$ cat src/rtl/beta_mc_ctrl_pkg.sv
`default_nettype none
// ============================================================================
// Module   : beta_mc_ctrl_pkg
// Brief    : Shared constants for the multi-cycle Beta control unit: opcodes,
//            FSM state encodings, pcsel / wdsel codes and the ALU ADD code.
// Revision : 1.0 - initial release
// ============================================================================
package beta_mc_ctrl_pkg;

    // Opcodes of the non-ALU instructions (instr[31:26])
    localparam logic [5:0] c_op_ld  = 6'h18;
    localparam logic [5:0] c_op_st  = 6'h19;
    localparam logic [5:0] c_op_jmp = 6'h1B;
    localparam logic [5:0] c_op_beq = 6'h1C;
    localparam logic [5:0] c_op_bne = 6'h1D;

    // Two top opcode bits select the ALU classes: 10 = OP, 11 = OPC
    localparam logic [1:0] c_cls_op  = 2'b10;
    localparam logic [1:0] c_cls_opc = 2'b11;

    // FSM state encodings
    localparam int         c_state_w   = 3;
    localparam logic [2:0] c_st_rst    = 3'd0;
    localparam logic [2:0] c_st_fetch  = 3'd1;
    localparam logic [2:0] c_st_decode = 3'd2;
    localparam logic [2:0] c_st_exec   = 3'd3;
    localparam logic [2:0] c_st_mem    = 3'd4;
    localparam logic [2:0] c_st_wb     = 3'd5;
    localparam logic [2:0] c_st_trap   = 3'd6;

    // PC source select codes
    localparam logic [2:0] c_pcsel_pc4   = 3'd0;
    localparam logic [2:0] c_pcsel_br    = 3'd1;
    localparam logic [2:0] c_pcsel_jmp   = 3'd2;
    localparam logic [2:0] c_pcsel_illop = 3'd3;
    localparam logic [2:0] c_pcsel_rst   = 3'd4;

    // Register-file writeback source codes
    localparam logic [1:0] c_wdsel_pc4 = 2'd0;
    localparam logic [1:0] c_wdsel_alu = 2'd1;
    localparam logic [1:0] c_wdsel_mem = 2'd2;

    // ALU function used for LD/ST address generation
    localparam logic [5:0] c_alu_add = 6'h00;

endpackage
`default_nettype wire

$ cat src/rtl/beta_op_decode.sv
`default_nettype none
// ============================================================================
// Module   : beta_op_decode
// Brief    : Pure combinational classification of the latched opcode into
//            instruction classes plus an overall legality flag.
// Revision : 1.0 - initial release
// ============================================================================
module beta_op_decode
    import beta_mc_ctrl_pkg::*;
#(
    parameter int OPW = 6
) (
    input  logic [OPW-1:0] op,
    output logic           cls_op,
    output logic           cls_opc,
    output logic           is_ld,
    output logic           is_st,
    output logic           is_jmp,
    output logic           is_beq,
    output logic           is_bne,
    output logic           legal
);

    // ALU classes are identified by the two most significant opcode bits
    assign cls_op  = (op[OPW-1 -: 2] == c_cls_op);
    assign cls_opc = (op[OPW-1 -: 2] == c_cls_opc);

    assign is_ld  = (op == OPW'(c_op_ld));
    assign is_st  = (op == OPW'(c_op_st));
    assign is_jmp = (op == OPW'(c_op_jmp));
    assign is_beq = (op == OPW'(c_op_beq));
    assign is_bne = (op == OPW'(c_op_bne));

    // Everything outside the listed classes traps
    assign legal = cls_op | cls_opc | is_ld | is_st | is_jmp | is_beq | is_bne;

endmodule
`default_nettype wire

$ cat src/rtl/beta_mc_ctrl.sv
`default_nettype none
// ============================================================================
// Module   : beta_mc_ctrl
// Brief    : Multi-cycle control FSM for the 32-bit Beta datapath. Sequences
//            fetch / decode / execute / memory / writeback, one instruction
//            in flight, outputs decoded from state and the latched opcode.
// Revision : 1.0 - initial release
// ============================================================================
module beta_mc_ctrl
    import beta_mc_ctrl_pkg::*;
#(
    parameter int         OPW          = 6,
    parameter int         FNW          = 6,
    parameter logic [2:0] RESET_PC_SEL = c_pcsel_rst
) (
    input  logic           clk,
    input  logic           rst,
    input  logic [31:0]    instr,
    input  logic           imem_ack,
    input  logic           dmem_ack,
    input  logic           z,
    output logic           imem_req,
    output logic           ir_ld,
    output logic           pc_ld,
    output logic [2:0]     pcsel,
    output logic           bsel,
    output logic           ra2sel,
    output logic [FNW-1:0] alufn,
    output logic [1:0]     wdsel,
    output logic           wasel,
    output logic           werf,
    output logic           mem_rd,
    output logic           mem_wr,
    output logic           illegal
);

    logic [c_state_w-1:0] r_state;
    logic [c_state_w-1:0] w_next;
    logic [OPW-1:0]       r_op_q;

    logic w_cls_op, w_cls_opc, w_is_ld, w_is_st;
    logic w_is_jmp, w_is_beq, w_is_bne, w_legal;
    logic w_br_taken;

    // Only the opcode field is consumed here; the rest belongs to the datapath
    logic w_unused_instr;
    assign w_unused_instr = ^instr[31-OPW:0];

    beta_op_decode #(
        .OPW (OPW)
    ) u_op_decode (
        .op      (r_op_q),
        .cls_op  (w_cls_op),
        .cls_opc (w_cls_opc),
        .is_ld   (w_is_ld),
        .is_st   (w_is_st),
        .is_jmp  (w_is_jmp),
        .is_beq  (w_is_beq),
        .is_bne  (w_is_bne),
        .legal   (w_legal)
    );

    assign w_br_taken = (w_is_beq & z) | (w_is_bne & ~z);

    // State register; reset wins over any pending handshake
    always_ff @(posedge clk) begin
        if (rst) begin
            r_state <= c_st_rst;
        end else begin
            r_state <= w_next;
        end
    end

    // Opcode is captured on the same edge the instruction register loads
    always_ff @(posedge clk) begin
        if (rst) begin
            r_op_q <= '0;
        end else if (ir_ld) begin
            r_op_q <= instr[31 -: OPW];
        end
    end

    // Next-state and output decode from state plus latched opcode
    always_comb begin
        w_next   = r_state;
        imem_req = 1'b0;
        ir_ld    = 1'b0;
        pc_ld    = 1'b0;
        pcsel    = c_pcsel_pc4;
        bsel     = 1'b0;
        ra2sel   = 1'b0;
        alufn    = '0;
        wdsel    = c_wdsel_pc4;
        wasel    = 1'b0;
        werf     = 1'b0;
        mem_rd   = 1'b0;
        mem_wr   = 1'b0;
        illegal  = 1'b0;

        case (r_state)
            c_st_rst: begin
                pc_ld  = 1'b1;
                pcsel  = RESET_PC_SEL;
                w_next = c_st_fetch;
            end

            c_st_fetch: begin
                imem_req = 1'b1;
                if (imem_ack) begin
                    ir_ld  = 1'b1;
                    w_next = c_st_decode;
                end
            end

            c_st_decode: begin
                w_next = w_legal ? c_st_exec : c_st_trap;
            end

            c_st_exec: begin
                if (w_cls_op || w_cls_opc) begin
                    bsel   = w_cls_opc;
                    alufn  = FNW'(r_op_q[3:0]);
                    wdsel  = c_wdsel_alu;
                    werf   = 1'b1;
                    pc_ld  = 1'b1;
                    pcsel  = c_pcsel_pc4;
                    w_next = c_st_fetch;
                end else if (w_is_ld || w_is_st) begin
                    bsel   = 1'b1;
                    alufn  = FNW'(c_alu_add);
                    ra2sel = w_is_st;
                    w_next = c_st_mem;
                end else if (w_is_jmp) begin
                    wdsel  = c_wdsel_pc4;
                    werf   = 1'b1;
                    pc_ld  = 1'b1;
                    pcsel  = c_pcsel_jmp;
                    w_next = c_st_fetch;
                end else begin
                    // Remaining legal classes are BEQ / BNE
                    wdsel  = c_wdsel_pc4;
                    werf   = 1'b1;
                    pc_ld  = 1'b1;
                    pcsel  = w_br_taken ? c_pcsel_br : c_pcsel_pc4;
                    w_next = c_st_fetch;
                end
            end

            c_st_mem: begin
                // Address operands stay stable for the whole access
                bsel   = 1'b1;
                alufn  = FNW'(c_alu_add);
                ra2sel = w_is_st;
                mem_rd = w_is_ld;
                mem_wr = w_is_st;
                if (dmem_ack) begin
                    if (w_is_ld) begin
                        w_next = c_st_wb;
                    end else begin
                        pc_ld  = 1'b1;
                        pcsel  = c_pcsel_pc4;
                        w_next = c_st_fetch;
                    end
                end
            end

            c_st_wb: begin
                wdsel  = c_wdsel_mem;
                werf   = 1'b1;
                pc_ld  = 1'b1;
                pcsel  = c_pcsel_pc4;
                w_next = c_st_fetch;
            end

            c_st_trap: begin
                illegal = 1'b1;
                pcsel   = c_pcsel_illop;
                pc_ld   = 1'b1;
                wasel   = 1'b1;
                wdsel   = c_wdsel_pc4;
                werf    = 1'b1;
                w_next  = c_st_fetch;
            end

            default: begin
                w_next = c_st_rst;
            end
        endcase
    end

endmodule
`default_nettype wire

$ cat config.mk
export PLATFORM = asap7
export DESIGN_NAME = beta_mc_ctrl
export DESIGN_NICKNAME = d
export VERILOG_FILES = /design/src/rtl/beta_mc_ctrl_pkg.sv /design/src/rtl/beta_op_decode.sv /design/src/rtl/beta_mc_ctrl.sv
export SDC_FILE = /design/constraint.sdc
export NUM_CORES = 1
export LEC_CHECK = 0
export BUFFER_PORTS_ARGS = -buffer_cell BUFx4_ASAP7_75t_R
export CAP_MARGIN = 30
export CORE_ASPECT_RATIO = 0.6
export CORE_MARGIN = 1
export CORE_UTILIZATION = 38
export CORNER = TC
export CTS_CLUSTER_DIAMETER = 40
export DETAILED_ROUTE_END_ITERATION = 10
export HOLD_SLACK_MARGIN = 10.0
export PLACE_DENSITY = 0.72
export SYNTH_ARGS = -nofsm -noshare
export SYNTH_HDL_FRONTEND = slang
export SYNTH_HIERARCHICAL = 1
export SYNTH_MINIMUM_KEEP_SIZE = 0
export SYNTH_SLANG_ARGS = --single-unit
export TNS_END_PERCENT = 20
$ cat constraint.sdc
# times in ps, capacitances in fF
create_clock -name clk -period 365 [get_ports clk]
set_input_delay 54.75 -clock clk [delete_from_list [all_inputs] [get_ports clk]]
set_output_delay 54.75 -clock clk [all_outputs]
set_load 0.5 [all_outputs]
$ cat asap7_excerpts/config.mk
# From asap7/config.mk (excerpt)
# A value set with ?= is a default, which the design's own settings replace.
export DONT_USE_CELLS          = *x1p*_ASAP7* *xp*_ASAP7*
export DONT_USE_CELLS          += SDF* ICG*
export MIN_ROUTING_LAYER       ?= M2
export MIN_CLK_ROUTING_LAYER   ?= M4
export MAX_ROUTING_LAYER       ?= M7
$ cat asap7_excerpts/tech.lef
# From asap7/lef/asap7_tech_1x_201209.lef (excerpt)
LAYER M2
  TYPE ROUTING ;
  DIRECTION HORIZONTAL ;
  WIDTH 0.018 ;
  PITCH 0.045 0.036 ;
END M2
LAYER M3
  TYPE ROUTING ;
  DIRECTION VERTICAL ;
  PITCH 0.036 ;
  WIDTH 0.018 ;
END M3
LAYER M4
  TYPE ROUTING ;
  DIRECTION HORIZONTAL ;
  PITCH 0.048 ;
  WIDTH 0.024 ;
END M4
LAYER M5
  TYPE ROUTING ;
  DIRECTION VERTICAL ;
  PITCH 0.048 ;
  WIDTH 0.024 ;
END M5
LAYER M6
  TYPE ROUTING ;
  DIRECTION HORIZONTAL ;
  PITCH 0.064 ;
  WIDTH 0.032 ;
END M6
LAYER M7
  TYPE ROUTING ;
  DIRECTION VERTICAL ;
  PITCH 0.064 ;
  WIDTH 0.032 ;
  TYPE ROUTING ;
  DIRECTION VERTICAL ;
END M7
# From asap7/lef/asap7sc7p5t_28_R_1x_220121a.lef (excerpt)
SITE asap7sc7p5t
  CLASS CORE ;
  SIZE 0.054 BY 0.270 ;
END asap7sc7p5t
$ cat asap7_excerpts/setRC.tcl
# From asap7/setRC.tcl (excerpt)
# Resistance in kohm and capacitance in fF, per um of wire. Final timing uses extracted values instead.
set_layer_rc -layer M2 -resistance 4.62311E-02 -capacitance 1.84542E-01
set_layer_rc -layer M3 -resistance 3.63251E-02 -capacitance 1.53955E-01
set_layer_rc -layer M4 -resistance 2.03083E-02 -capacitance 1.89434E-01
set_layer_rc -layer M5 -resistance 1.93005E-02 -capacitance 1.71593E-01
set_layer_rc -layer M6 -resistance 1.18619E-02 -capacitance 1.76146E-01
set_layer_rc -layer M7 -resistance 1.25311E-02 -capacitance 1.47030E-01
set_wire_rc -signal -resistance 3.23151E-02 -capacitance 1.73323E-01
set_wire_rc -clock -resistance 5.13971E-02 -capacitance 1.44549E-01
$ cat asap7_excerpts/cells.lib
/* Parts of the Liberty data used for synthesis and timing (excerpt, values as in the source). It
   holds, for a selection of cell families, the type with the most total area after synthesis (run
   1). It also covers part of the worst setup path after synthesis (run 1). Delay tables are given
   for some arcs of that path, cut to the rows and columns near its slews and loads. Where several
   tables fit an arc's edges, the slowest sets its delay; tables that set no delay on this path are
   left out. All files have the units and conditions of the first. Other cells, attributes and
   tables are omitted. */
/* asap7/lib/NLDM/asap7sc7p5t_AO_RVT_TT_nldm_211120.lib.gz */
library (asap7sc7p5t_AO_RVT_TT_nldm_211120) {
  delay_model : table_lookup;
  capacitive_load_unit (1,ff);
  leakage_power_unit : "1pW";
  time_unit : "1ps";
  voltage_unit : "1V";
  nom_temperature : 25;
  nom_voltage : 0.7;
  operating_conditions (PVT_0P7V_25C) {
    process : 1;
    temperature : 25;
    voltage : 0.7;
  }
  lu_table_template (delay_template_7x7_x1) {
    variable_1 : input_net_transition;
    variable_2 : total_output_net_capacitance;
  }
  cell (AO21x1_ASAP7_75t_R) {
    area : 0.08748;
    pin (Y) {
      direction : output;
      function : "(A1 * A2) + (B)";
      timing () {
        related_pin : "B";
        timing_sense : positive_unate;
        timing_type : combinational;
        when : "(!A1 * A2)";
        cell_fall (delay_template_7x7_x1) {
          index_1 ("10, 20, 40");
          index_2 ("0.72, 1.44");
          values ( \
            "22.0584, 25.1099", \
            "24.6174, 27.6486", \
            "28.9417, 32.0751" \
          );
        }
      }
    }
    pin (A1) {
      direction : input;
      capacitance : 0.556025;
      rise_capacitance : 0.556025;
      fall_capacitance : 0.547479;
    }
    pin (A2) {
      direction : input;
      capacitance : 0.57002;
      rise_capacitance : 0.57002;
      fall_capacitance : 0.56961;
    }
    pin (B) {
      direction : input;
      capacitance : 0.570737;
      rise_capacitance : 0.56451;
      fall_capacitance : 0.570737;
    }
  }
}
/* asap7/lib/NLDM/asap7sc7p5t_INVBUF_RVT_TT_nldm_220122.lib.gz */
library (asap7sc7p5t_INVBUF_RVT_TT_nldm_211120) {
  lu_table_template (delay_template_7x7_x1) {
    variable_1 : input_net_transition;
    variable_2 : total_output_net_capacitance;
  }
  cell (INVx1_ASAP7_75t_R) {
    area : 0.04374;
    pin (Y) {
      direction : output;
      function : "!A";
      timing () {
        related_pin : "A";
        timing_sense : negative_unate;
        timing_type : combinational;
        cell_fall (delay_template_7x7_x1) {
          index_1 ("20, 40");
          index_2 ("1.44, 2.88, 5.76");
          values ( \
            "13.3743, 18.4017, 27.697", \
            "17.8226, 24.5832, 35.049" \
          );
        }
      }
    }
    pin (A) {
      direction : input;
      capacitance : 0.619928;
      rise_capacitance : 0.619928;
      fall_capacitance : 0.619647;
    }
  }
}
/* asap7/lib/NLDM/asap7sc7p5t_OA_RVT_TT_nldm_211120.lib.gz */
library (asap7sc7p5t_OA_RVT_TT_nldm_211120) {
  cell (OA211x2_ASAP7_75t_R) {
    area : 0.11664;
    leakage_power () {
      value : 158.446;
    }
    pin (Y) {
      direction : output;
      function : "(A1 * B * C) + (A2 * B * C)";
    }
    pin (A1) {
      direction : input;
      capacitance : 0.488092;
      rise_capacitance : 0.483123;
      fall_capacitance : 0.488092;
    }
    pin (A2) {
      direction : input;
      capacitance : 0.516908;
      rise_capacitance : 0.516651;
      fall_capacitance : 0.516908;
    }
    pin (B) {
      direction : input;
      capacitance : 0.393812;
      rise_capacitance : 0.393812;
      fall_capacitance : 0.387549;
    }
    pin (C) {
      direction : input;
      capacitance : 0.404454;
      rise_capacitance : 0.404454;
      fall_capacitance : 0.395856;
    }
  }
}
/* asap7/lib/NLDM/asap7sc7p5t_SEQ_RVT_TT_nldm_220123.lib */
library (asap7sc7p5t_SEQ_RVT_TT_nldm_220123) {
  cell (DFFHQNx1_ASAP7_75t_R) {
    area : 0.2916;
    leakage_power () {
      value : 229.737;
    }
    pin (QN) {
      direction : output;
      function : "IQN";
    }
    pin (CLK) {
      direction : input;
      capacitance : 0.474736;
      rise_capacitance : 0.474467;
      fall_capacitance : 0.474736;
    }
    pin (D) {
      direction : input;
      capacitance : 0.558822;
      rise_capacitance : 0.558822;
      fall_capacitance : 0.555706;
    }
    ff (IQN,IQNN) {
      clocked_on : "CLK";
      next_state : "!D";
    }
  }
}
/* asap7/lib/NLDM/asap7sc7p5t_SIMPLE_RVT_TT_nldm_211120.lib.gz */
library (asap7sc7p5t_SIMPLE_RVT_TT_nldm_211120) {
  lu_table_template (delay_template_7x7_x1) {
    variable_1 : input_net_transition;
    variable_2 : total_output_net_capacitance;
  }
  cell (NOR2x1_ASAP7_75t_R) {
    area : 0.08748;
    leakage_power () {
      value : 82.0628;
    }
    pin (Y) {
      direction : output;
      function : "(!A * !B)";
      timing () {
        related_pin : "A";
        timing_sense : negative_unate;
        timing_type : combinational;
        cell_fall (delay_template_7x7_x1) {
          index_1 ("20, 40");
          index_2 ("0.72, 1.44, 2.88");
          values ( \
            "13.661, 16.4268, 21.2972", \
            "18.1092, 21.9899, 28.065" \
          );
        }
      }
    }
    pin (A) {
      direction : input;
      capacitance : 1.00136;
      rise_capacitance : 0.963743;
      fall_capacitance : 1.00136;
    }
    pin (B) {
      direction : input;
      capacitance : 1.01718;
      rise_capacitance : 1.01718;
      fall_capacitance : 1.01471;
    }
  }
  cell (OR3x1_ASAP7_75t_R) {
    area : 0.08748;
    pin (Y) {
      direction : output;
      function : "(A) + (B) + (C)";
      timing () {
        related_pin : "C";
        timing_sense : positive_unate;
        timing_type : combinational;
        cell_fall (delay_template_7x7_x1) {
          index_1 ("5, 10, 20");
          index_2 ("0.72, 1.44");
          values ( \
            "27.9606, 31.5357", \
            "29.074, 32.6708", \
            "31.1625, 34.7543" \
          );
        }
      }
    }
    pin (A) {
      direction : input;
      capacitance : 0.591509;
      rise_capacitance : 0.591509;
      fall_capacitance : 0.589412;
    }
    pin (B) {
      direction : input;
      capacitance : 0.553062;
      rise_capacitance : 0.541743;
      fall_capacitance : 0.553062;
    }
    pin (C) {
      direction : input;
      capacitance : 0.553348;
      rise_capacitance : 0.540973;
      fall_capacitance : 0.553348;
    }
  }
}
Word level (Yosys, flattened, before mapping)
Cells that the tools add are included.
{"block": "totals", "in_bits": 37, "out_inout_bits": 21, "ff_bits": 9, "elab_cells": 67}
{"block": "classes", "muxes": 34, "reduce_logical": 6, "n_eq_ne": 15, "n_bitwise": 10}
{"op": "== test 6 x 5 -> 1 bit (second input constant)", "n": 5}
{"op": "2-to-1 mux 3 bit", "n": 6}
{"op": "2-to-1 mux 1 bit", "n": 16}
{"op": "case mux 3 bit (5 select lines)", "n": 1}
{"op": "== test 3 bit (second input constant)", "n": 3}
{"op": "case mux 3 bit (3 select lines)", "n": 1}
{"op": "2-to-1 mux 4 bit", "n": 2}
{"op": "OR 1 bit", "n": 7}
{"op": "== test 3 x 2 -> 1 bit (second input constant)", "n": 2}
{"op": "2-to-1 mux 2 bit", "n": 3}
{"op": "case mux 1 bit (2 select lines)", "n": 3}
{"op": "== test 2 bit (second input constant)", "n": 2}
{"op": "!= test 2 bit (second input constant)", "n": 2}
{"op": "case mux 2 bit (2 select lines)", "n": 1}
{"op": "== test 3 x 1 -> 1 bit (second input constant)", "n": 1}
{"op": "zero test 3 bit", "n": 1}
{"op": "case mux 1 bit (3 select lines)", "n": 1}
{"op": "OR reduction 3 bit", "n": 1}
{"op": "bitwise AND 1 bit", "n": 2}
{"op": "logical OR 1 bit", "n": 2}
{"op": "AND reduction 2 bit", "n": 1}
{"op": "OR reduction 2 bit", "n": 1}
{"op": "NOT 1 bit", "n": 1}

Depth between registers and ports, before layout
Gate-level depths: netlist (run 1).
{"block": "logic_depth", "depth_word": 9, "ltp_mapped": 8}

Hierarchy
Netlist (run 1), hierarchy kept.
{"mod": "beta_mc_ctrl", "cells_each": 92, "instances": 1, "area_each_um2": 9.856}
{"mod": "beta_op_decode", "cells_each": 16, "instances": 1, "area_each_um2": 1.385}

Least setup slack after synthesis (run 1)
Ideal clock, no wire load.
{"block": "synth_path", "path_kind": "flip-flop to output port", "from": "reg r_op_q[5]", "to": "out pc_ld", "n_path_buf": 0, "path_stages_with_launch": 9, "setup_slack_ps": 53.6, "arrival_time_ps": 256.6, "cell_sequence": "DFFHQNx1 -> INVx1 -> INVx3 -> AND3x2 -> AND4x2 -> NOR2x1 -> OR3x1 -> AO22x2 -> AO21x1"}
{"block": "synth_via", "elab_chain_cells": 5, "elab_cells_between_ends": 11}
{"item": "from (decl)", "line": "beta_mc_ctrl.sv:39", "source": "logic [OPW-1:0] r_op_q;"}
{"item": "from (signal assigned)", "line": "beta_mc_ctrl.sv:79", "source": "r_op_q <= instr[31 -: OPW];"}
{"item": "== test 6 x 5 -> 1 bit (*)", "line": "beta_op_decode.sv:28", "source": "assign is_ld = (op == OPW'(c_op_ld));"}
{"item": "via w_is_ld", "line": "beta_mc_ctrl.sv:41", "source": "logic w_cls_op, w_cls_opc, w_is_ld, w_is_st;"}
{"item": "logical OR 1 bit", "line": "beta_mc_ctrl.sv:128", "source": "end else if (w_is_ld || w_is_st) begin"}
{"item": "2-to-1 mux 1 bit", "line": "beta_mc_ctrl.sv:128"}
{"item": "2-to-1 mux 1 bit", "line": "beta_mc_ctrl.sv:120", "source": "if (w_cls_op || w_cls_opc) begin"}
{"item": "case mux 1 bit (3 select lines) (*)", "line": "beta_mc_ctrl.sv:100", "source": "case (r_state)"}
{"item": "to (decl)", "line": "beta_mc_ctrl.sv:24", "source": "output logic pc_ld,"}
Mark *: on every way through the listed nets, which the timed path passes. The rest lies on a longest branch.

Worst setup path in the final report (run 1)
{"block": "layout_path", "from": "reg r_op_q[1]", "to": "out pc_ld"}
The elaborated chain is that of the path after synthesis.

Cells and area after synthesis (run 1), for the excerpt's cell types
{"cell_type": "DFFHQNx1", "n": 9, "total_area_um2": 2.624}
{"cell_type": "OA211x2", "n": 8, "total_area_um2": 0.933}
{"cell_type": "NOR2x1", "n": 10, "total_area_um2": 0.875}
{"cell_type": "INVx1", "n": 19, "total_area_um2": 0.831}
{"cell_type": "AO21x1", "n": 9, "total_area_um2": 0.787}
{"cell_type": "OR3x1", "n": 2, "total_area_um2": 0.175}
{"cell_type": "other types (21)", "n": 51, "total_area_um2": 5.016}
{"cell_type": "all cells", "n": 108, "total_area_um2": 11.241}

Worst setup path after synthesis (run 1), arc by arc
Ideal clock, no wire load.
{"block": "synth_launch", "path_kind": "flip-flop to output port", "launch_clk_at_ps": 0.0}
{"cell_type": "DFFHQNx1", "arc": "CLK -> QN", "edge_in_out": "rise -> rise", "input_slew_ps": 0.0, "load_fF": 1.61, "arc_delay_ps": 51.0}
{"cell_type": "INVx1", "arc": "A -> Y", "edge_in_out": "rise -> fall", "input_slew_ps": 26.3, "load_fF": 2.81, "arc_delay_ps": 20.1}
{"cell_type": "INVx3", "arc": "A -> Y", "edge_in_out": "fall -> rise", "input_slew_ps": 24.0, "load_fF": 2.15, "arc_delay_ps": 11.9}
{"cell_type": "AND3x2", "arc": "A -> Y", "edge_in_out": "rise -> rise", "input_slew_ps": 13.0, "load_fF": 2.18, "arc_delay_ps": 31.3}
{"cell_type": "AND4x2", "arc": "D -> Y", "edge_in_out": "rise -> rise", "input_slew_ps": 18.2, "load_fF": 2.96, "arc_delay_ps": 43.0}
{"cell_type": "NOR2x1", "arc": "A -> Y", "edge_in_out": "rise -> fall", "input_slew_ps": 23.9, "load_fF": 1.65, "arc_delay_ps": 18.3}
{"cell_type": "OR3x1", "arc": "C -> Y", "edge_in_out": "fall -> fall", "input_slew_ps": 19.6, "load_fF": 1.00, "arc_delay_ps": 32.4}
{"cell_type": "AO22x2", "arc": "A2 -> Y", "edge_in_out": "fall -> fall", "input_slew_ps": 14.1, "load_fF": 1.07, "arc_delay_ps": 27.4}
{"cell_type": "AO21x1", "arc": "B -> Y", "edge_in_out": "fall -> fall", "input_slew_ps": 10.4, "load_fF": 0.50, "arc_delay_ps": 21.2}
{"block": "synth_path_end", "arrival_time_ps": 256.6, "required_time_ps": 310.2, "setup_slack_ps": 53.6}

==> qor.yml, run 1 <==
postRouteAntennaNets: 0
clock_skew_ps: 2.77
p_per_area_mw_per_mm2: 12700
leakage_nw: 18.8
route.detailed.drc: 0
clock_tree.root_cell: "BUFx2"
numCtsBuffers: 3
start_util_pct: 39.8
port_buffers: 29
irDropWorstVdd_v: 0.00330
tightest_slew_ps: 98.3
min_path_type: "in -> reg"
critPathMaxStageDelay_ps: 60
synth.largest_area_cell: "DFFHQNx1"
avgSynthCellArea_um2: 0.104
worstSkewPairLatency_ps: 39
min_from: "instr[31]"
syn_to_final_growth_pct: 44.2
final_cells: 178
drtPass1Iterations: 2
die_width_um: 9.02
worst_slack_ps: -0.817
grt_pass1_wl_um: 425
synth_adder_area_share_pct: 0
grt-ovfl-total: 0
final_nets: 186
synthTopCellsByArea: "DFFHQNx1 (23%), OA211x2 (8.3%), NOR2x1 (7.8%)"
hold_violations: 0
crit_chain: "INVx2 -> INVx2 -> AND3x4 -> AND4x2 -> NOR2x1 -> OR3x1 -> AO22x2 -> AO21x1 -> BUFx4f"
wl_m2_um: 110
synth-compound-area-share_pct: 23.9
n_antenna_cell: 0
placed_cells: 161
m3_length_um: 110
fin_crit_ps: 366
ys_ff_latch: 9
synth_top_area_share_pct: 23.3
vias: 1051
synthXorXnorAreaFrac_pct: 1.43
synth_comb_area_leader: "simple AND/OR/NAND/NOR gates"
rsz0062_at_grt: "true"
crit_start: "r_op_q[1]"
synth.most_common_cell: "INVx1"
io_pins: 58
totalPowerFinal_w: 0.000206
drt_wl_total_um: 269
async_flop_share_pct: 0
synth_ff_type: "DFFHQNx1"
timing.fmax_mhz: 2730
worst-path-max-fanout: 3
r2r-start: "r_op_q[1]"
status: "complete, but fails checks"
critical_path_class: "reg -> out"
dr_wl_m4_um: 36
endpoint_kind: "output pin"
gr-usage-all-layers_pct: 6.11
final_area_um2: 16.2
synth_commonest_cells: "INVx1 (19), NOR2x1 (10), AO21x1 (9), DFFHQNx1 (9)"
synth.distinct_cells: 27
wl_per_cell_um: 1.51
setup_viol: 1
dpl_cell_area_um2: 14.4
violations: "setup timing"
dieArea_um2: 56.0
coreArea_um2: 28.2
gp_congestion: 0.466
final_max_slew_viol_count: 0
fin_crit_sh_pct: 100
hold_slack_ps: 52.8
grt_max_degree: 12
yosys_warnings: 33
syn_area_um2: 11.2
cts_hold_buf: 0
cts.sinks: 9
fp-row-count: 15
grt_pass1_vias: 970
dr.first_iter.drc_count: 11
htreeDepth: 1
crit_required_ps: 310
path_common_cell: "INVx2"
cts.reportedPaths.clkPinSlew_ps: 20
cts_tree: "built"
cp-start-kind: "flop"
cpMaxStageDelayCell: "DFFHQNx1"
synthCells: 108
die_h_um: 6.21
reg2reg_slack_ps: 89
ys_seq_area_share_pct: 23.3
dpl.hpwl_um: 198
cap_violations: 0
dpl_worst_slack_ps: 13.4
viasPerCell: 5.90
max-slew-margin-rel_pct: 69.3
synth_simple_gate_area_share_pct: 35.4
cts_max_path_buffers: 2
drive_gt1_share_pct: 60.8
arrival_ps: 311
-- per-layer routing --
metal	global-route usage [%]	share of wire, %
M2	13.9	41
M3	10.8	41
M4	2.73	13
M5	2.53	4.1
M6	0	0
M7	0	0
-- registers in the layout (all words and copies together) (netlist names) --
register	count
r_op_q	6
r_state	3
-- per-stage QoR --
stage          setup TNS, ps  utilization [%]
2_1_floorplan              0                -
3_3_place_gp               0             51.2
3_5_place_dp               0             51.2
4_1_cts               -0.415             55.9
5_1_grt                -8.22             57.5
6_report              -0.817             57.5
-- critical path: cells and delay by family, from the launching register on --
kind | cells | cell delay [ps]
AOI/OAI and AO/OA | 2 | 54
buffers and inverters | 3 | 40
DFF | 1 | 60
and+or+nand+nor | 4 | 116
-- final timing paths --
path / end / cells after the start
worst max-delay path: pc_ld / 9
worst min-delay path: r_op_q[5] / 2
worst min register to register: r_op_q[4] / 2
worst max register to register: r_state[0] / 8
-- where the power goes --
group          internal, W  total [W]  switching [W]
Sequential       0.0000454  0.0000606      0.0000152
Combinational    0.0000676   0.000115      0.0000474
Clock            0.0000198  0.0000308      0.0000110
-- cell type report --
class                      count  area (µm²)
timing repair buffer          42        4.11
tap                           30       0.875
tie                            2      0.0875
inverter                      22        1.17
clock buffer                   4       0.423
sequential                     9        2.62
fill                         157        12.0
multi-input combinational     69        6.93
-- layout by cell type (no fill, tap or decap) --
cell,instances
AND4x2,5
OR3x1,2
AND3x4,1
OA211x2,8
AND2x2,5
BUFx10,1
INVx2,8
BUFx4f,1
AO21x1,9
BUFx3,13
AO221x2,1
OR4x1,1
TIELOx1,2
OA21x2,3
INVx3,1
NAND2x1,4
INVx5,1
DFFHQNx1,9
BUFx4,28
OAI21x1,2
XOR2x2,1
AND3x1,6
NOR2x1,10
OR2x2,8
BUFx2,3
INVx1,12
AO32x1,1
AO22x2,1
OR5x2,1
-- repair_timing --
action,CTS,global route
setup endpoints to repair,2,1
setup buffers,8,5
resized for setup,9,0
hold endpoints to repair,0,0
cloned,0,0
pin swaps,5,3
-- logic make-up after synthesis --
logic type      count (synthesis)
simple gates                   43
compound gates                 25
xor+xnor                        1
flops                           9
other cells                     1
buf+inv                        29
No activity file was read; power rests on OpenSTA's default activity.
==> run 2: changes to the inputs <==
--- a/config.mk
+++ b/config.mk
@@ -7,7 +7,6 @@
 export LEC_CHECK = 0
 export BUFFER_PORTS_ARGS = -buffer_cell BUFx4_ASAP7_75t_R
 export CAP_MARGIN = 30
-export CORE_ASPECT_RATIO = 0.6
 export CORE_MARGIN = 1
 export CORE_UTILIZATION = 38
 export CORNER = TC
==> qor.yml, run 2 (synthesis gave the netlist of run 1 again) <==
worst-path-max-fanout: 3  # unchanged
crit_chain: "INVx2 -> INVx2 -> AND3x4 -> AND4x2 -> NOR2x1 -> OR3x1 -> AO22x2 -> AO21x1 -> BUFx4f"  # unchanged
syn_to_final_growth_pct: 45.0  # was 44.2%
cap_violations: 0  # unchanged
gr-usage-all-layers_pct: 5.20  # was 6.11%
cts_hold_buf: 0  # unchanged
dpl.hpwl_um: 181  # was 198 µm
htreeDepth: 1  # unchanged
clock_skew_ps: 3.04  # was 2.77 ps
crit_start: "r_op_q[1]"  # unchanged
max-slew-margin-rel_pct: 70.0  # was 69.3%
grt_pass1_wl_um: 391  # was 425 µm
p_per_area_mw_per_mm2: 12000  # was 12700 mW/mm²
cts_max_path_buffers: 2  # unchanged
totalPowerFinal_w: 0.000195  # was 0.000206 W
reg_top3: "r_op_q (6), r_state (3)"  # unchanged
worstSkewPairLatency_ps: 40  # was 39 ps
min_from: "instr[31]"  # unchanged
die_h_um: 7.44  # was 6.21 µm
path_common_cell: "INVx2"  # unchanged
port_buffers: 29  # unchanged
grt_pass1_vias: 961  # was 970
final-seq-area_um2: 2.62  # unchanged
timing.fmax_mhz: 2750  # was 2730 MHz
grt_max_degree: 12  # unchanged
min_path_type: "in -> reg"  # unchanged
largest_register_ffs: 6  # unchanged
n_antenna_cell: 0  # unchanged
cts.sinks: 9  # unchanged
multi_input_comb_area_um2: 6.93  # unchanged
rsz0062_at_grt: "true"  # unchanged
cts.reportedPaths.clkPinSlew_ps: 20  # about the same
drive_gt1_share_pct: 60.1  # was 60.8%
crit_family: "simple AND/OR/NAND/NOR gates"  # unchanged
wl_m2_um: 93  # was 110 µm
cts_tree: "built"  # unchanged
fin_crit_ps: 364  # was 366 ps
numCtsBuffers: 3  # unchanged
final_max_slew_viol_count: 0  # unchanged
critical_path_class: "reg -> out"  # unchanged
m3_length_um: 112  # was 110 µm
fp-row-count: 19  # was 15
endpoint_kind: "output pin"  # unchanged
status: "completed"  # was complete, but fails checks
gp_congestion: 0.470  # was 0.466
coreArea_um2: 27.7  # was 28.2 µm²
drtPass1Iterations: 2  # unchanged
cp_num_buf_inv: 3  # unchanged
dr_wl_m4_um: 19  # was 36 µm
nFillCells: 168  # was 157
drt_wl_total_um: 238  # was 269 µm
irDropWorstVdd_v: 0.00409  # was 0.00330 V
grt-ovfl-total: 0  # unchanged
arrival_ps: 309  # was 311 ps
setup_viol: 0  # was 1
wl_per_cell_um: 1.28  # was 1.51 µm
critPathMaxStageDelay_ps: 58  # was 60 ps
dieArea_um2: 55.3  # was 56.0 µm²
clock_tree.root_cell: "BUFx2"  # unchanged
fin_crit_sh_pct: 99.6  # was 100%
layout_commonest_cell: "BUFx4"  # unchanged
cpMaxStageDelayCell: "DFFHQNx1"  # unchanged
route.detailed.drc: 0  # unchanged
die_width_um: 7.44  # was 9.02 µm
dr.first_iter.drc_count: 15  # was 11
cp-start-kind: "flop"  # unchanged
hold_violations: 0  # unchanged
vias: 1054  # was 1051
start_util_pct: 40.6  # was 39.8%
r2r-start: "r_op_q[1]"  # unchanged
top_register: "r_op_q"  # unchanged
final_nets: 186  # unchanged
tightest_slew_ps: 96.0  # was 98.3 ps
leakage_nw: 18.5  # was 18.8 nW
postRouteAntennaNets: 0  # unchanged
io_pins: 58  # unchanged
final_util_pct: 58.8  # was 57.5%
crit_required_ps: 310  # about the same
layout_common_cells: "BUFx4 (28), INVx1 (13), BUFx3 (13)"  # was BUFx4 (28), BUFx3 (13), INVx1 (12)
viasPerCell: 5.67  # was 5.90
run 2: power by group:
| group | switching (W) | total, W | internal, W |
|---|---|---|---|
| registers | 0.0000153 | 0.0000608 | 0.0000455 |
| logic | 0.0000460 | 0.000113 | 0.0000669 |
| clock network | 0.0000105 | 0.0000216 | 0.0000111 |
| total | 0.0000718 | 0.000195 | 0.000123 |
run 2: per-stage QoR:
stage	hold WS, ps	std cells	TNS, ps	setup slack (ps)	instance area [µm²]
after floorplan	74.2	109	0	53.6	11.3
after global placement	83.1	170	0	16.6	14.8
after detailed placement	83.2	170	0	17.0	14.8
after CTS	52.9	182	0	3.09	16.0
after global routing	51.7	186	-6.79	-6.79	16.3
final	52.8	186	0	1.37	16.3
run 2: final timing paths:
check | end | slack, ps | depth (start not counted)
setup / recovery | pc_ld | 1 | 9
hold / removal | r_op_q[5] | 53 | 2
setup reg to reg | r_state[0] | 93 | 8
hold reg to reg | r_op_q[2] | 89 | 2
run 2: repair_timing:
| action | in CTS | in global routing |
|---|---|---|
| pin swaps | 5 | 3 |
| gates cloned | 0 | 0 |
| endpoints found under the setup margin | 2 | 1 |
| setup buffers | 8 | 4 |
| resized for setup | 8 | 0 |
run 2: metal layers:
metal / share of wire [%] / GRT usage [%] / vias up
M4: 8.0 / 1.23 / 17
M7: 0 / 0 / -
M2: 39 / 11.7 / 536
M5: 5.5 / 3.33 / 0
M6: 0 / 0 / 0
M1: - / - / 433
M3: 47 / 9.29 / 68
run 2: layout make-up:
type                       instances  share of cell area, %
tie                                2                  0.537
sequential                         9                   16.1
clock buffer                       4                   1.79
timing repair buffer              42                   25.2
inverter                          22                   7.07
multi-input combinational         69                   42.5
tap                               38                   6.80
run 2: worst reg2reg max path, stage delays in order, from the launching register on:
cell and delay (ps):
DFFHQNx1 58, INVx2 13, INVx2 12, AND3x4 29, AND4x2 38, NOR2x1 14, OR3x1 34, AO221x2 37
OA211x2 35
==> run 3: changes to the inputs <==
--- a/config.mk
+++ b/config.mk
@@ -7,16 +7,15 @@
 export LEC_CHECK = 0
 export BUFFER_PORTS_ARGS = -buffer_cell BUFx4_ASAP7_75t_R
 export CAP_MARGIN = 30
+export CORE_ASPECT_RATIO = 1.4
 export CORE_MARGIN = 1
 export CORE_UTILIZATION = 38
 export CORNER = TC
 export CTS_CLUSTER_DIAMETER = 40
 export DETAILED_ROUTE_END_ITERATION = 10
 export HOLD_SLACK_MARGIN = 10.0
-export PLACE_DENSITY = 0.72
+export PLACE_DENSITY = 0.74
 export SYNTH_ARGS = -nofsm -noshare
 export SYNTH_HDL_FRONTEND = slang
-export SYNTH_HIERARCHICAL = 1
-export SYNTH_MINIMUM_KEEP_SIZE = 0
 export SYNTH_SLANG_ARGS = --single-unit
 export TNS_END_PERCENT = 20
==> qor.yml, run 3 <==
drt_wl_total_um: 216  # was 238 µm
drive_gt1_share_pct: 48.3  # was 60.1%
syn_to_final_growth_pct: 37.0  # was 45.0%
gp_congestion: 0.486  # was 0.470
viasPerCell: 5.28  # was 5.67
dr_wl_m4_um: 21  # was 19 µm
grt-ovfl-total: 0  # unchanged
die_h_um: 8.15  # was 7.44 µm
grt_max_degree: 11  # was 12
hold_violations: 0  # unchanged
grt_pass1_wl_um: 359  # was 391 µm
arrival_ps: 272  # was 309 ps
synth.distinct_cells: 28  # was 27
setup_viol: 0  # unchanged
final_util_pct: 54.9  # was 58.8%
timing.fmax_mhz: 3060  # was 2750 MHz
wl_m2_um: 67  # was 93 µm
ys_seq_area_share_pct: 25.5  # was 23.3%
die_width_um: 6.40  # was 7.44 µm
postCtsSetupRepairBufs: 0  # was 8
io_pins: 58  # unchanged
cp-start-kind: "flop"  # unchanged
dieArea_um2: 52.1  # was 55.3 µm²
cts.reportedPaths.clkPinSlew_ps: 19  # was 20 ps
final_max_slew_viol_count: 0  # unchanged
async_flop_share_pct: 0  # unchanged
synth_top_area_share_pct: 25.5  # was 23.3%
wl_per_cell_um: 1.33  # was 1.28 µm
fin_setup_tns_ps: 0  # unchanged
drtPass1Iterations: 2  # unchanged
start_util_pct: 40.1  # was 40.6%
htreeDepth: 1  # unchanged
min_path_type: "in -> reg"  # unchanged
final_cells: 162  # was 186
vias: 855  # was 1054
coreArea_um2: 25.7  # was 27.7 µm²
top_register: "r_op_q"  # unchanged
status: "completed"  # unchanged
port_buffers: 29  # unchanged
leakage_nw: 13.9  # was 18.5 nW
yosys_warnings: 1  # was 33
cts.sinks: 9  # unchanged
rsz0062_at_grt: "false"  # was true
crit_family: "flip-flops"  # was simple AND/OR/NAND/NOR gates
ys_ff_latch: 9  # unchanged
worstSkewPairLatency_ps: 39  # was 40 ps
critical_path_class: "reg -> out"  # unchanged
crit_chain: "INVx1 -> AND3x2 -> AO21x1 -> AOI21x1 -> BUFx4"  # was INVx2 -> INVx2 -> AND3x4 -> AND4x2 -> NOR2x1 -> OR3x1 -> AO22x2 -> AO21x1 -> BUFx4f
irDropWorstVdd_v: 0.00491  # was 0.00409 V
reg_top3: "r_op_q (6), r_state (3)"  # unchanged
layout_common_cells: "BUFx4 (29), INVx1 (11), AND3x1 (10), AO21x1 (10)"  # was BUFx4 (28), INVx1 (13), BUFx3 (13)
syn_area_um2: 10.3  # was 11.2 µm²
synth_commonest_cells: "INVx1 (11), AND3x1 (10), AO21x1 (10), DFFHQNx1 (9), OA211x2 (9)"  # was INVx1 (19), NOR2x1 (10), AO21x1 (9), DFFHQNx1 (9)
worst-path-max-fanout: 9  # was 3
ctsResizeCount: 0  # was 8
dpl.hpwl_um: 184  # was 181 µm
n_antenna_cell: 0  # unchanged
synth.largest_area_cell: "DFFHQNx1"  # unchanged
synth.most_common_cell: "INVx1"  # unchanged
avgSynthCellArea_um2: 0.113  # was 0.104 µm²
synthTopCellsByArea: "DFFHQNx1 (26%), OA211x2 (10%), AND3x1 (8.5%)"  # was DFFHQNx1 (23%), OA211x2 (8.3%), NOR2x1 (7.8%)
route.detailed.drc: 0  # unchanged
fp-row-count: 22  # was 19
tightest_slew_ps: 95.8  # was 96.0 ps
cts_max_path_buffers: 2  # unchanged
cts_hold_buf: 0  # unchanged
critPathMaxStageDelay_ps: 81  # was 58 ps
m3_usage_pct: 10.9  # was 9.29%
final_nets: 156  # was 186
use_m2_pct: 9.49  # was 11.7%
m3_length_um: 114  # was 112 µm
grtUsagem4_pct: 2.95  # was 1.23%
postRouteAntennaNets: 0  # unchanged
crit_required_ps: 310  # about the same
cts_tree: "built"  # unchanged
fin_crit_ps: 327  # was 364 ps
clock_skew_ps: 2.08  # was 3.04 ps
largest_register_ffs: 6  # unchanged
nFillCells: 155  # was 168
fin_crit_sh_pct: 89.5  # was 99.6%
numCtsBuffers: 3  # unchanged
synth_ff_type: "DFFHQNx1"  # unchanged
clock_tree.root_cell: "BUFx2"  # unchanged
p_per_area_mw_per_mm2: 10400  # was 12000 mW/mm²
synthCells: 91  # was 108
endpoint_kind: "output pin"  # unchanged
layout_commonest_cell: "BUFx4"  # unchanged
gr-usage-all-layers_pct: 5.32  # was 5.20%
dr.first_iter.drc_count: 12  # was 15
busiest_layer: "M3"  # was M2
grt_pass1_vias: 847  # was 961
cap_violations: 0  # unchanged
cp_num_buf_inv: 2  # was 3
max-slew-margin-rel_pct: 70.1  # was 70.0%
totalPowerFinal_w: 0.000147  # was 0.000195 W
placed_cells: 158  # was 170
cpMaxStageDelayCell: "DFFHQNx1"  # unchanged
[run 3: cell types whose count changed in the layout (fill, tap and decap cells not counted), moves of 4 or more]
| cell | change |
|---|---|
| AND3x1 | +4 |
| NOR2x1 | -4 |
| AND4x2 | -4 |
| INVx2 | -6 |
| BUFx3 | -13 |
| OR2x2 | -7 |
[run 3: worst paths after layout]
kind	from	to	slack (ps)	depth (start not counted)
max	r_state[2]	pc_ld	38	5
min	instr[26]	r_op_q[0]	54	2
max reg2reg	r_state[0]	r_op_q[5]	122	5
min reg2reg	r_state[2]	r_state[1]	85	1
[run 3: per-layer routing]
layer / up-vias / part of all wire [%]
M7: - / 0
M6: 0 / 0
M5: 0 / 6.5
M4: 18 / 9.7
M3: 50 / 53
M2: 428 / 31
M1: 359 / -
[run 3: area by class of cell]
cell class                 instances  area, µm²  area share (%)
sequential                         9       2.62            18.6
inverter                          13      0.642            4.55
timing repair buffer              29       2.96            21.0
multi-input combinational         61       6.20            44.0
tap                               44       1.28            9.11
tie                                2     0.0875           0.621
clock buffer                       4      0.292            2.07
[run 3: where the power goes]
group	internal, W	leakage (nW)	switching (W)
Sequential	0.0000405	2.02	0.0000135
Combinational	0.0000434	11.6	0.0000276
Clock	0.0000111	0.273	0.0000107
[run 3: cells by family (layout without fill, tap and decap cells)]
| family | Yosys count | count (layout) | share of synthesized area [%] |
|---|---|---|---|
| other | 1 | 2 | 0.426 |
| AO/OA/AOI/OAI | 26 | 26 | 26.5 |
| flip-flops | 9 | 9 | 25.5 |
| XOR/XNOR | 3 | 3 | 4.68 |
| AND/OR/NAND/NOR | 32 | 32 | 29.1 |
| buffers and inverters | 20 | 46 | 13.8 |
[run 3: stage by stage]
step / cell area (µm²) / hold WS [ps] / setup WS [ps]
after global routing: 14.1 / 51.2 / 25.9
after global placement: 13.8 / 82.8 / 86.5
after floorplan: 10.3 / 74.1 / 131
after CTS: 14.1 / 53.2 / 38.9
final: 14.1 / 53.6 / 38.2
after detailed placement: 13.8 / 84.3 / 85.1
